$ cat config.mk
export PLATFORM = asap7
export DESIGN_NAME = velocity_ring_injector
export DESIGN_NICKNAME = d
export VERILOG_FILES = /design/src/rtl/velocity_ring_pkg.sv /design/src/rtl/velocity_ring_injector.sv
export SDC_FILE = /design/constraint.sdc
export NUM_CORES = 1
export LEC_CHECK = 0
export ABC_CLOCK_PERIOD_IN_PS = 950
export BUFFER_PORTS_ARGS = -buffer_cell BUFx2_ASAP7_75t_R
export CAP_MARGIN = 5
export CORE_ASPECT_RATIO = 0.8
export CORE_UTILIZATION = 45
export CORNER = TC
export CTS_CLUSTER_SIZE = 20
export DETAILED_ROUTE_END_ITERATION = 10
export PLACE_DENSITY = 0.87
export SLEW_MARGIN = 30
export SYNTH_ARGS = -nofsm -noshare
export SYNTH_HDL_FRONTEND = slang
export SYNTH_SLANG_ARGS = --single-unit
$ cat constraint.sdc
# times in ps, capacitances in fF
create_clock -name clk -period 950 [get_ports clk]
set_input_delay 285 -clock clk [delete_from_list [all_inputs] [get_ports clk]]
set_output_delay 285 -clock clk [all_outputs]
set_load 5 [all_outputs]
$ cat src/rtl/velocity_ring_pkg.sv
// velocity_ring_pkg: fragment format, bubble constant and injector states shared by the velocity ring blocks
package velocity_ring_pkg;
    localparam int FRAG_W    = 129;
    localparam int EMPTY_BIT = 96;
    localparam int VEL_W     = 96;
    localparam int CELL_W    = 32;
    localparam logic [FRAG_W-1:0] BUBBLE = FRAG_W'(1) << EMPTY_BIT;
    typedef enum logic [2:0] {S_IDLE, S_READ, S_WAIT, S_HOLD, S_DONE} inj_state_t;
endpackage

$ cat src/rtl/velocity_ring_injector.sv
// velocity_ring_injector: scans one cell's velocity store and injects valid entries into the ring as fragments
module velocity_ring_injector
    import velocity_ring_pkg::*;
#(
    parameter int NPART  = 256,
    parameter int ADDR_W = 8
) (
    input  logic                clk,
    input  logic                reset,
    input  logic [CELL_W-1:0]   Cell,
    input  logic                start,
    input  logic [ADDR_W:0]     n_particles,
    output logic                mem_rd_en,
    output logic [ADDR_W-1:0]   mem_addr,
    input  logic [FRAG_W-1:0]   mem_rdata,
    input  logic                slot_tick,
    output logic [FRAG_W-1:0]   reference,
    output logic [CELL_W-1:0]   reference_cell,
    output logic                busy,
    output logic                done,
    output logic [ADDR_W:0]     sent_count
);
    localparam logic [ADDR_W:0] L_NMAX = (ADDR_W+1)'(NPART);
    inj_state_t          r_state;
    inj_state_t          w_state_nxt;
    logic [ADDR_W:0]     r_n;
    logic [ADDR_W-1:0]   r_idx;
    logic [FRAG_W-1:0]   r_ref;
    logic [CELL_W-1:0]   r_cell;
    logic                r_rd_en;
    logic                r_busy;
    logic                r_done;
    logic [ADDR_W:0]     r_sent;
    logic [ADDR_W:0]     w_n_clamp;
    logic                w_last;
    logic                w_accept;
    logic                w_load;
    logic                w_step;
    logic                w_unused_cell;
    assign w_unused_cell = ^Cell;
    assign w_n_clamp = (n_particles > L_NMAX) ? L_NMAX : n_particles;
    assign w_last    = ({1'b0, r_idx} + (ADDR_W+1)'(1)) == r_n;
    assign w_accept  = (r_state == S_HOLD) && slot_tick;
    assign w_load    = (r_state == S_WAIT) && mem_rdata[FRAG_W-1];
    assign w_step    = w_accept || ((r_state == S_WAIT) && !mem_rdata[FRAG_W-1]);
    always_comb begin
        w_state_nxt = r_state;
        case (r_state)
            S_IDLE:  w_state_nxt = start ? ((w_n_clamp == '0) ? S_DONE : S_READ) : S_IDLE;
            S_READ:  w_state_nxt = S_WAIT;
            S_WAIT:  w_state_nxt = mem_rdata[FRAG_W-1] ? S_HOLD : (w_last ? S_DONE : S_READ);
            S_HOLD:  w_state_nxt = slot_tick ? (w_last ? S_DONE : S_READ) : S_HOLD;
            S_DONE:  w_state_nxt = S_IDLE;
            default: w_state_nxt = S_IDLE;
        endcase
    end
    always_ff @(posedge clk or posedge reset) begin
        if (reset) begin
            r_state <= S_IDLE;
            r_n     <= '0;
            r_idx   <= '0;
            r_ref   <= BUBBLE;
            r_cell  <= '0;
            r_rd_en <= 1'b0;
            r_busy  <= 1'b0;
            r_done  <= 1'b0;
            r_sent  <= '0;
        end else begin
            r_state <= w_state_nxt;
            r_rd_en <= w_state_nxt == S_READ;
            r_busy  <= w_state_nxt != S_IDLE;
            r_done  <= w_state_nxt == S_DONE;
            if ((r_state == S_IDLE) && start) begin
                r_n    <= w_n_clamp;
                r_idx  <= '0;
                r_sent <= '0;
            end
            if (w_step)
                r_idx <= r_idx + ADDR_W'(1);
            if (w_load) begin
                r_ref  <= {32'(r_idx), 1'b0, mem_rdata[VEL_W-1:0]};
                r_cell <= mem_rdata[VEL_W +: CELL_W];
            end
            // an accepted fragment is replaced by a bubble until the next one is read
            if (w_accept) begin
                r_sent <= r_sent + (ADDR_W+1)'(1);
                r_ref  <= BUBBLE;
                r_cell <= '0;
            end
        end
    end
    assign mem_rd_en      = r_rd_en;
    assign mem_addr       = r_idx;
    assign reference      = r_ref;
    assign reference_cell = r_cell;
    assign busy           = r_busy;
    assign done           = r_done;
    assign sent_count     = r_sent;
endmodule

==> results summary, run 1 <==
The number of remaining DRC errors came out at 0. The number of diodes is 0. The detailed-routed wire length on M4 came out at 352 µm.

The slack of the worst reg-to-reg path is 587 ps. The post-synthesis cell count is 665. The maximum fanout count along the critical path is 6. TritonCTS built the clock tree. The setup slack of the critical path after layout came out at 424 ps. The final setup skew is 6.31 ps.

The post-synthesis cell area is 106 µm². The average size of a mapped cell came out at 0.160 µm². The final-layout worst hold slack came out at 67.1 ps.

The average vias per placed instance is 6.56. In the final layout, the share of cells above drive strength 1 is 33.8%. The number of CTS-inserted buffers is 17. The worst setup path is launched from a flop. The final net count is 1,291. The sequential-to-total area share from yosys stat is 59.8%.

The M2 layer wirelength in the final routing came out at 816 µm. The number of buffers on the longest clock path is 2. The detail route stage leaves a number of antenna-violating nets equal to 0. The number of top-level design ports came out at 355. The critical path capture point type is a primary output. The root buffer cell chosen for the clock tree is BUFx4_ASAP7_75t_R.

The aggregate routed wire length came out at 2.53 mm. The core utilization of the finished layout came out at 61.5%. The post-synthesis cell type count is 26.

The flip-flop and latch count after synthesis came out at 168. The clock-pin transition on the worst setup and hold timing paths came out at 19 ps. The number of setup violations in the final report is 0.

The number of pins with negative max-slew slack in the final report came to 0. The number of port buffers is 298. The critical path in this run is classified as reg -> out. From left edge to right edge, the die measures 19.2 µm.

The detailed router placed 8,071 vias in this run. The clock latency on the worst-skew pair is 86 ps. Counting I/O delays and the setup requirement, the final critical path takes 526 ps. Compared with the post-synthesis result, the final layout area differs by 33.6%. The library cell used most frequently in the layout, excluding fill and tap cells, is BUFx2_ASAP7_75t_R. The minimum setup slack after placement is 429 ps. The power density over the cells came out at 7240 nW/µm². The first TritonRoute pass finished after 4 iterations.

The cell count of the worst hold path is 2. The sink count of the clock tree came out at 168. The die height came out at 15.8 µm. The count of maximum capacitance violations is 0. The flow ran to the end, and the final reports show no timing, DRC or antenna violations. In the final timing run, aggregate negative setup slack is 0 ps.

Once the clock tree was built, the setup fixing pass inserted 0 buffers. The transition time at the pin with the least slew margin is 184 ps. The upper clock frequency limit is 1900 MHz. The overall die area is 302 µm². The count of standard-cell rows is 50. The number of synthesis warnings is 1. The leakage power came out at 90.0 nW. The number of DRC markers after the initial detailed-route iteration came out at 185. After detailed routing, the average wire length per cell comes to 2.06 µm.

The count of instances resized after the clock tree is built came out at 0. Setup repair after global routing left no endpoint under its margin. The total overflow reported by the global router came out at 0. The total routing resource utilization after global routing came out at 10.1%. The worst max-slew margin expressed relative to the limit is 42.4%.

The via count of the first global-routing pass is 7,441. STA puts the critical path data arrival time at 241 ps. The H-tree was split into 4 levels.

The core area is 231 µm². The maximum VDD drop came out at 2930 µV. The HPWL after detailed placement came out at 1.89 mm. For this design, the CTS-stage hold fixing added 0 buffers. Detailed routing placed a total of 1.17 mm of wire on M3. The number of cells traversed by the worst register-to-register path is 6. The worst hold-check path type is reg -> reg.

The pin count of the biggest net entering global routing is 140. The data required time at the worst endpoint came out at 665 ps. The design draws 0.00103 W. The congestion estimate from routability-driven global placement came to 0.588. The final critical path takes up 55.3% of the cycle. The final number of hold-violating endpoints is 0. The first global-routing pass estimated 3.88 mm of wire. The top cell types in the final layout, fill and taps aside, are 298 x BUFx2_ASAP7_75t_R, 175 x INVx1_ASAP7_75t_R, 168 x DFFASRHQNx1_ASAP7_75t_R, 168 x TIEHIx1_ASAP7_75t_R, 137 x AO22x1_ASAP7_75t_R. The initial cell density of the core is 46.1%.
==> cells in the mapped netlist <==
cell type | instances | area [µm²]
AND4x1_ASAP7_75t_R | 2 | 0.204
OA21x2_ASAP7_75t_R | 12 | 1.22
NOR3x1_ASAP7_75t_R | 1 | 0.160
TIEHIx1_ASAP7_75t_R | 1 | 0.0437
BUFx2_ASAP7_75t_R | 60 | 4.37
AND2x2_ASAP7_75t_R | 7 | 0.612
OAI21x1_ASAP7_75t_R | 6 | 0.700
NAND2x1_ASAP7_75t_R | 4 | 0.350
OR4x2_ASAP7_75t_R | 1 | 0.117
AO21x1_ASAP7_75t_R | 25 | 2.19
AO32x1_ASAP7_75t_R | 1 | 0.117
AND3x1_ASAP7_75t_R | 15 | 1.31
XNOR2x1_ASAP7_75t_R | 1 | 0.175
AO22x1_ASAP7_75t_R | 137 | 18.0
OA31x2_ASAP7_75t_R | 1 | 0.219
OR5x1_ASAP7_75t_R | 4 | 0.467
OR2x2_ASAP7_75t_R | 9 | 0.787
NOR2x1_ASAP7_75t_R | 6 | 0.525
DFFASRHQNx1_ASAP7_75t_R | 168 | 63.7
OA211x2_ASAP7_75t_R | 3 | 0.350
XNOR2x2_ASAP7_75t_R | 7 | 1.12
OR3x1_ASAP7_75t_R | 6 | 0.525
TIELOx1_ASAP7_75t_R | 1 | 0.0437
OR4x1_ASAP7_75t_R | 5 | 0.510
INVx1_ASAP7_75t_R | 176 | 7.70
XOR2x2_ASAP7_75t_R | 6 | 0.962
==> worst max-delay path, stage by stage, from the launching register on <==
cell and delay (ps):
DFFASRHQNx1_ASAP7_75t_R 79, INVx1_ASAP7_75t_R 38, BUFx2_ASAP7_75t_R 37
==> path summary, 6_finish.rpt <==
kind,start,to
worst max-delay path,mem_addr[0],mem_addr[0]
worst min-delay path,reference[92],reference[92]
worst max register to register,mem_addr[2],busy
worst min register to register,reference[92],reference[92]
max in group asynchronous,reset,reference[50]
min in group asynchronous,reset,reference[77]
==> cells by family after synthesis <==
logic type | count (synthesis) | synth area share, %
buf+inv | 236 | 11.3
flops | 168 | 59.8
compound gates | 185 | 21.4
xor+xnor | 14 | 2.12
simple gates | 60 | 5.23
other cells | 2 | 0.0822
==> state kept, by name (all words and copies together) (netlist names), 2 cells and up <==
register and count:
reference 105, reference_cell 32, r_state 2, mem_addr 8, sent_count 9, r_n 9
==> per-stage QoR <==
stage               std cells  cell area (µm²)
floorplan                 855              115
global placement         1196              136
detailed placement       1196              136
CTS                      1228              141
global route             1230              142
finish                   1230              142
==> per-layer routing <==
metal  vias to the layer above  part of all wire, %  track usage, %
M1                        2857                    -               -
M2                        4305                   32            21.6
M3                         699                   46            19.5
M4                         206                   14            4.47
M5                           4                  7.6            4.45
M6                           0                0.039               0
M7                           -                    0               0
==> layout make-up <==
class	instances	area (µm²)
Fill cell	1133	88.9
Sequential cell	168	63.7
Multi-Input combinational cell	259	30.6
Timing Repair Buffer	303	22.9
Tie cell	192	8.40
Inverter	176	7.74
Clock buffer	18	3.54
Tap cell	100	2.92
Clock inverter	14	2.38
==> where the power goes <==
group	total, W	internal, W	switching (W)
registers	0.000344	0.000307	0.0000370
clock network	0.000184	0.0000888	0.0000952
logic	0.000501	0.000185	0.000316
(Power assumes the default switching activity.)
==> run 2: changes to the inputs <==
- ABC_AREA: not set -> 1
- ABC_CLOCK_PERIOD_IN_PS: 950 -> 421
- PLACE_DENSITY: 0.87 -> 0.89
- clock period: 950 -> 421 ps (I/O delays scaled with it)
==> results summary, run 2 <==
The final reports fail on slew limit. Traced cell by cell, the critical path runs through INVx1 > AND3x1 > BUFx6f > AO32x1. The global placer's final weighted congestion came out at 0.577. The run finished, with violations left. The leakage power came out at 90.9 nW.

The total overflow reported by the global router is 0. The count of instances resized after the clock tree is built came out at 0. The total routing resource utilization after global routing came out at 10.3%.

The period utilization is 94.8%. Summed over its instances, the top area cell type makes up 58.4% of the synthesized netlist area. The adder-cell area share of the yosys netlist came out at 0%. The aggregate routed wire length is 2.64 mm. The final net count is 1,326. The HPWL after detailed placement is 1.98 mm.

The proportion of layout cells with a drive suffix above 1 came out at 32.6%. The number of remaining DRC errors is 0. The final total power is 0.00205 W. For the worst setup path, the data required time is 497 ps. The number of H-tree levels is 4. The post-synthesis cell area came out at 109 µm². The die outline width is 19.4 µm.

The overall die area came out at 309 µm². The power density over the cells is 14,300 nW/µm². The sequential cell area came out at 63.7 µm². The post-synthesis compound-gate area fraction is 19.9%. The count of TritonRoute iterations in the first routing pass came out at 4.

The average vias per placed instance came out at 6.92. Across all layers, the routed design uses 8,760 vias. The clock-pin transition on the worst setup and hold timing paths came out at 18 ps. The buffers plus inverters on the worst setup path is 2. After the first detailed-routing iteration, the DRC count stood at 277. TritonCTS built the clock tree. Setup violations remaining at the end of the flow were counted as 0. The most common cell in the synthesized netlist is INVx1_ASAP7_75t_R. The number of top-level design ports came out at 355.

The worst hold-check path type is reg -> reg. The post-route minimum period came out at 399 ps. The critical path's slowest cell is AO32x1_ASAP7_75t_R. The total of fill cells in the finished design is 1,133.

The worst setup path is launched from a flop. In this run the tool buffered the top-level ports with 298 buffer cells. Dividing the detail-routed wire length by the instance count gives 2.09 µm. For this run, the slowest stage of the critical path takes 98 ps. The final number of hold-violating endpoints is 0. After Yosys synthesis, XOR and XNOR cells account for 1.32% of the synthesized area.

The average size of a mapped cell is 0.155 µm². The maximum VDD drop came out at 5510 µV. The post-synthesis share of cell area spent on and, or, nand and nor gates is 7.83%. The antenna violation net count after detailed routing is 0. The post-synthesis cell count is 704. The count of standard-cell rows is 51. The number of buffers inserted for hold repair after clock tree synthesis came out at 0. After synthesis, the most frequently instantiated cells are 183 x INVx1_ASAP7_75t_R, 168 x DFFASRHQNx1_ASAP7_75t_R, 145 x AO32x1_ASAP7_75t_R. Excluding fillers, the count of instances in the completed layout stands at 1,266. The pin count of the biggest net entering global routing is 138.

The post-CTS setup buffer count came out at 0. No sink is reached through more buffers than the 2 on the longest clock path. Among all flip-flop cells after synthesis, the most frequent one is DFFASRHQNx1_ASAP7_75t_R. Clock tree synthesis inserted a total of 17 buffers. The synthesized design spends more area on one cell type than any other, namely DFFASRHQNx1_ASAP7_75t_R. The initial cell density of the core came out at 45.7%. In the layout the commonest cells are 298 x BUFx2_ASAP7_75t_R, 182 x INVx1_ASAP7_75t_R, 168 x DFFASRHQNx1_ASAP7_75t_R, 168 x TIEHIx1_ASAP7_75t_R, 145 x AO32x1_ASAP7_75t_R. The cell count after placement is 1,234. The worst setup path is of the reg -> reg kind.

The worst max-slew margin expressed relative to the limit came out at -57.3%. The repair_antennas step left the layout with diodes totalling 0. Sorting the synthesized cells by area gives the leading types as DFFASRHQNx1_ASAP7_75t_R 58%, AO32x1_ASAP7_75t_R 16%, INVx1_ASAP7_75t_R 7.3%. At the worst endpoint, the arrival time is 475 ps. In this run the vertical extent of the chip is 15.9 µm. Setup total negative slack on the finished layout was measured at 0 ps. The async set or reset register ratio after synthesis is 100%.

The post-synthesis cell type count came out at 28. The number of synthesis warnings is 1. Setup repair after global routing left no endpoint under its margin.

The upper clock frequency limit came out at 2510 MHz. The number of pins with negative max-slew slack in the final report is 100. The clock latency on the worst-skew pair is 86 ps. The critical path capture point type is a flop.

The sink count of the clock tree came out at 168. After synthesis, the largest family of logic cells by area is compound AO/OA/AOI/OAI gates. The via count of the first global-routing pass is 8,007.

The clock arrives with 7.13 ps of skew. The sequential-to-total area share from yosys stat came out at 58.4%. The flip-flop and latch count after synthesis came out at 168. The first-pass GRT wire length is 4.09 mm. Clock tree synthesis selected as its root buffer the cell BUFx4_ASAP7_75t_R. The register with the most flip-flops in the layout has 105 of them. At the pin with the least slew margin, the transition time is 503 ps. The core area came out at 239 µm². The count of maximum capacitance violations is 0.

The multi-input combinational cell area is 31.6 µm². The maximum fanout count along the critical path is 137. The post-synthesis to final-layout area growth came out at 31.8%. Leaving out fill and tap cells, the most frequent cell in the layout is BUFx2_ASAP7_75t_R. The cell family contributing the most delay on the critical path is compound AO/OA/AOI/OAI gates.
## run 2: layer usage
layer  wire length, µm  vias up  global-route usage (%)
M7                   0        -                       0
M6                   1        0                       0
M5                 185        2                    4.18
M4                 423      205                    4.59
M3                1220      914                    19.7
M2                 809     4566                    22.4
M1                   -     3073                       -
## run 2: cells by family (layout without fill, tap and decap cells)
| kind of cell | Yosys count | count (layout) |
|---|---|---|
| buffers and inverters | 259 | 529 |
| and+or+nand+nor | 80 | 80 |
| DFF | 168 | 168 |
| AOI/OAI and AO/OA | 186 | 186 |
| other | 2 | 192 |
| xor gates and xnor gates | 9 | 9 |
## run 2: power breakdown
part           leakage, nW  internal, W  switching (W)  total [W]
Clock                 6.87     0.000188       0.000197   0.000385
Sequential            26.3     0.000607      0.0000624   0.000670
Combinational         57.7     0.000348       0.000645   0.000993
Total                 90.9      0.00114       0.000904    0.00205
## run 2: final timing paths
check,start,slack (ps),end,cells past startpoint
worst max register to register,r_state[1],22,reference[92],4
max in group asynchronous,reset,235,reference[64],3
min in group asynchronous,reset,68,reference[42],2
worst max-delay path,r_state[1],22,reference[92],4
worst min-delay path,sent_count[8],58,sent_count[8],1
worst min register to register,sent_count[8],58,sent_count[8],1
## run 2: final cells by class
cell class	instances	area share, %
Sequential cell	168	44.3
Multi-Input combinational cell	275	22.0
Timing Repair Buffer	312	16.4
Tie cell	192	5.85
Inverter	186	5.72
Clock buffer	18	2.40
Tap cell	102	2.07
Clock inverter	13	1.26
## run 2: per-stage QoR
stage | util (%) | setup WS (ps) | cell area [µm²] | hold WS, ps
5_1_grt | 60.2 | 38.2 | 144 | 54.9
4_1_cts | 60.0 | 47.5 | 143 | 56.9
2_1_floorplan | - | 79.9 | 117 | 54.8
3_3_place_gp | 57.8 | 61.5 | 138 | 57.0
6_report | 60.2 | 21.9 | 144 | 57.7
3_5_place_dp | 57.8 | 55.7 | 138 | 56.3
## run 2: worst register-to-register path, stage by stage (launching register included)
cell                     delay [ps]
DFFASRHQNx1_ASAP7_75t_R          60
INVx1_ASAP7_75t_R                20
AND3x1_ASAP7_75t_R               26
BUFx6f_ASAP7_75t_R               31
AO32x1_ASAP7_75t_R              253
==> run 3: changes to the inputs <==
- GPL_TIMING_DRIVEN: not set -> 0
==> results summary, run 3 (synthesis results as in run 2) <==
The count of standard-cell rows is 51. The detail-routed net length per standard cell came out at 2.16 µm. In this run the critical register-to-register path is launched from mem_addr[1]. The number of pins with negative max-slew slack in the final report came out at 0.

The critical path is of the reg -> out type. The antenna violation net count after detailed routing came out at 0. At the pin with the least slew margin, the transition time is 117 ps. The total overflow reported by the global router came out at 0.

The run finished with clean final reports. The worst max-slew margin expressed relative to the limit is 63.4%. The worst setup path is captured at a primary output.

Across the VDD grid, the largest voltage drop is 3880 µV. The first detailed-routing pass took 4 iterations. After the first detailed-routing iteration, the DRC count stood at 297. The data required time at the worst endpoint came out at 295 ps. The cell sitting at the root of the clock tree is a BUFx4_ASAP7_75t_R.

The sink count of the clock tree came out at 168. The register with the most flip-flops in the layout has 105 of them. The first-pass GRT wire length came out at 4.37 mm. Timing would allow up to 2690 MHz. The sequential cell area came out at 63.7 µm². The final setup skew is 5.78 ps. The post-route setup TNS came out at 0 ps. The via count of the first global-routing pass came out at 8,381. In this run the post-CTS setup repair buffer count came out at 0. After detailed routing, the number of vias per cell comes to 6.97.

The core area came out at 239 µm². Entering global routing, the biggest net connects 79 pins. The most common cell after layout, fill and taps aside is BUFx2_ASAP7_75t_R. Counting along the longest clock path gives a buffer depth of 2. Clock-pin slew was measured on the worst setup and hold paths at 21 ps. The slack of the worst reg-to-reg path is 67 ps. The die covers 309 µm².

The die outline width came out at 19.4 µm. The final number of hold-violating endpoints came out at 0. The proportion of layout cells with a drive suffix above 1 is 35.9%. The post-route minimum period is 372 ps. The number of remaining DRC errors is 0. The final net count is 1,387. The number of diodes is 0. The HPWL after detailed placement is 2.26 mm.

The number of H-tree levels came out at 4. Buffers inserted during clock tree synthesis total 17. The total routing resource utilization after global routing came out at 11.1%. Setup repair after global routing left no endpoint under its margin. The power density over the cells is 14,200 nW/µm². Setup violations remaining at the end of the flow were counted as 0. The final-layout worst hold slack came out at 46.5 ps.

The number of vias after detailed routing is 9,251. The leakage power is 97.2 nW. STA classifies the critical path startpoint as a flop.

The die height is 15.9 µm. Leaving out fill and tap cells, the most frequent cells in the layout are 371 x BUFx2_ASAP7_75t_R, 182 x INVx1_ASAP7_75t_R, 168 x DFFASRHQNx1_ASAP7_75t_R, 168 x TIEHIx1_ASAP7_75t_R, 145 x AO32x1_ASAP7_75t_R. The completed layout was analyzed and its total power is 0.00210 W. The initial cell density of the core is 45.7%. The number of hold buffers added after CTS was 0. The total of fill cells in the finished design is 1,156. Pin placement for this block handled 355 I/O pins. In this run the critical register-to-register path is captured at busy.

For the worst flop-to-flop path, the logic depth is 10. The global placer's final weighted congestion came out at 0.591. The period utilization is 88.4%. Of all nets on the critical path, the largest fanout is 5.

TritonCTS built the clock tree. The arrival time of the worst setup path is 246 ps. In this run, post-CTS repair resized a total of 0 instances. The count of maximum capacitance violations came out at 0. The number of port buffers came out at 298.

The worst hold path belongs to the class in -> async. Wires add up to 2.86 mm. Summing all multi-input logic gate instances after layout gives 31.6 µm². The post-synthesis to final-layout area growth came out at 36.2%. The clock latency on the worst-skew pair is 84 ps.
## run 3: cell count changes in the layout (fill, tap and decap cells not counted), moves of 2 or more
cell                before  now
BUFx2_ASAP7_75t_R      298  371
BUFx3_ASAP7_75t_R       11    0
BUFx6f_ASAP7_75t_R       3    1
INVx5_ASAP7_75t_R        3    1
## run 3: how the worst max path moves through the flow
stage | end | slack, ps | start
floorplan | reference[96] | 80 | reset
global placement | reference[96] | -7 | reset
detailed placement | reference[14] | 49 | slot_tick
CTS | mem_addr[7] | 48 | mem_addr[7]
global route | mem_addr[7] | 38 | mem_addr[7]
finish | mem_addr[7] | 49 | mem_addr[7]
## run 3: worst max-delay path: stages, from the launching register on
cell and delay, ps:
DFFASRHQNx1_ASAP7_75t_R 79, INVx1_ASAP7_75t_R 42, BUFx2_ASAP7_75t_R 39
## run 3: power by group
| group | switching (W) | internal [W] |
|---|---|---|
| clock | 0.000200 | 0.000187 |
| combinational | 0.000672 | 0.000378 |
| sequential | 0.0000592 | 0.000607 |
| total | 0.000931 | 0.00117 |
## run 3: cell type report
type | instances | share of cell area [%]
buffer | 73 | 3.63
clock buffer | 18 | 2.32
clock inverter | 13 | 1.35
inverter | 186 | 5.58
multi-input combinational | 275 | 21.3
sequential | 168 | 42.9
tap | 102 | 2.00
tie | 192 | 5.66
timing repair buffer | 300 | 15.2
## run 3: metrics by stage
| step | worst slack [ps] | util [%] | cells | cell area, µm² |
|---|---|---|---|---|
| after floorplan | 79.9 | - | 894 | 117 |
| after global placement | -7.17 | 59.5 | 1294 | 142 |
| after detailed placement | 48.8 | 59.9 | 1296 | 143 |
| after CTS | 48.1 | 62.2 | 1327 | 148 |
| after global routing | 38.2 | 62.2 | 1327 | 148 |
| final | 49.0 | 62.2 | 1327 | 148 |
## run 3: metal layers
layer | routed length [µm] | GRT usage (%)
M7 | 0 | 0
M4 | 424 | 4.70
M6 | 0 | 0
M2 | 921 | 24.6
M5 | 198 | 4.35
M3 | 1320 | 21.2
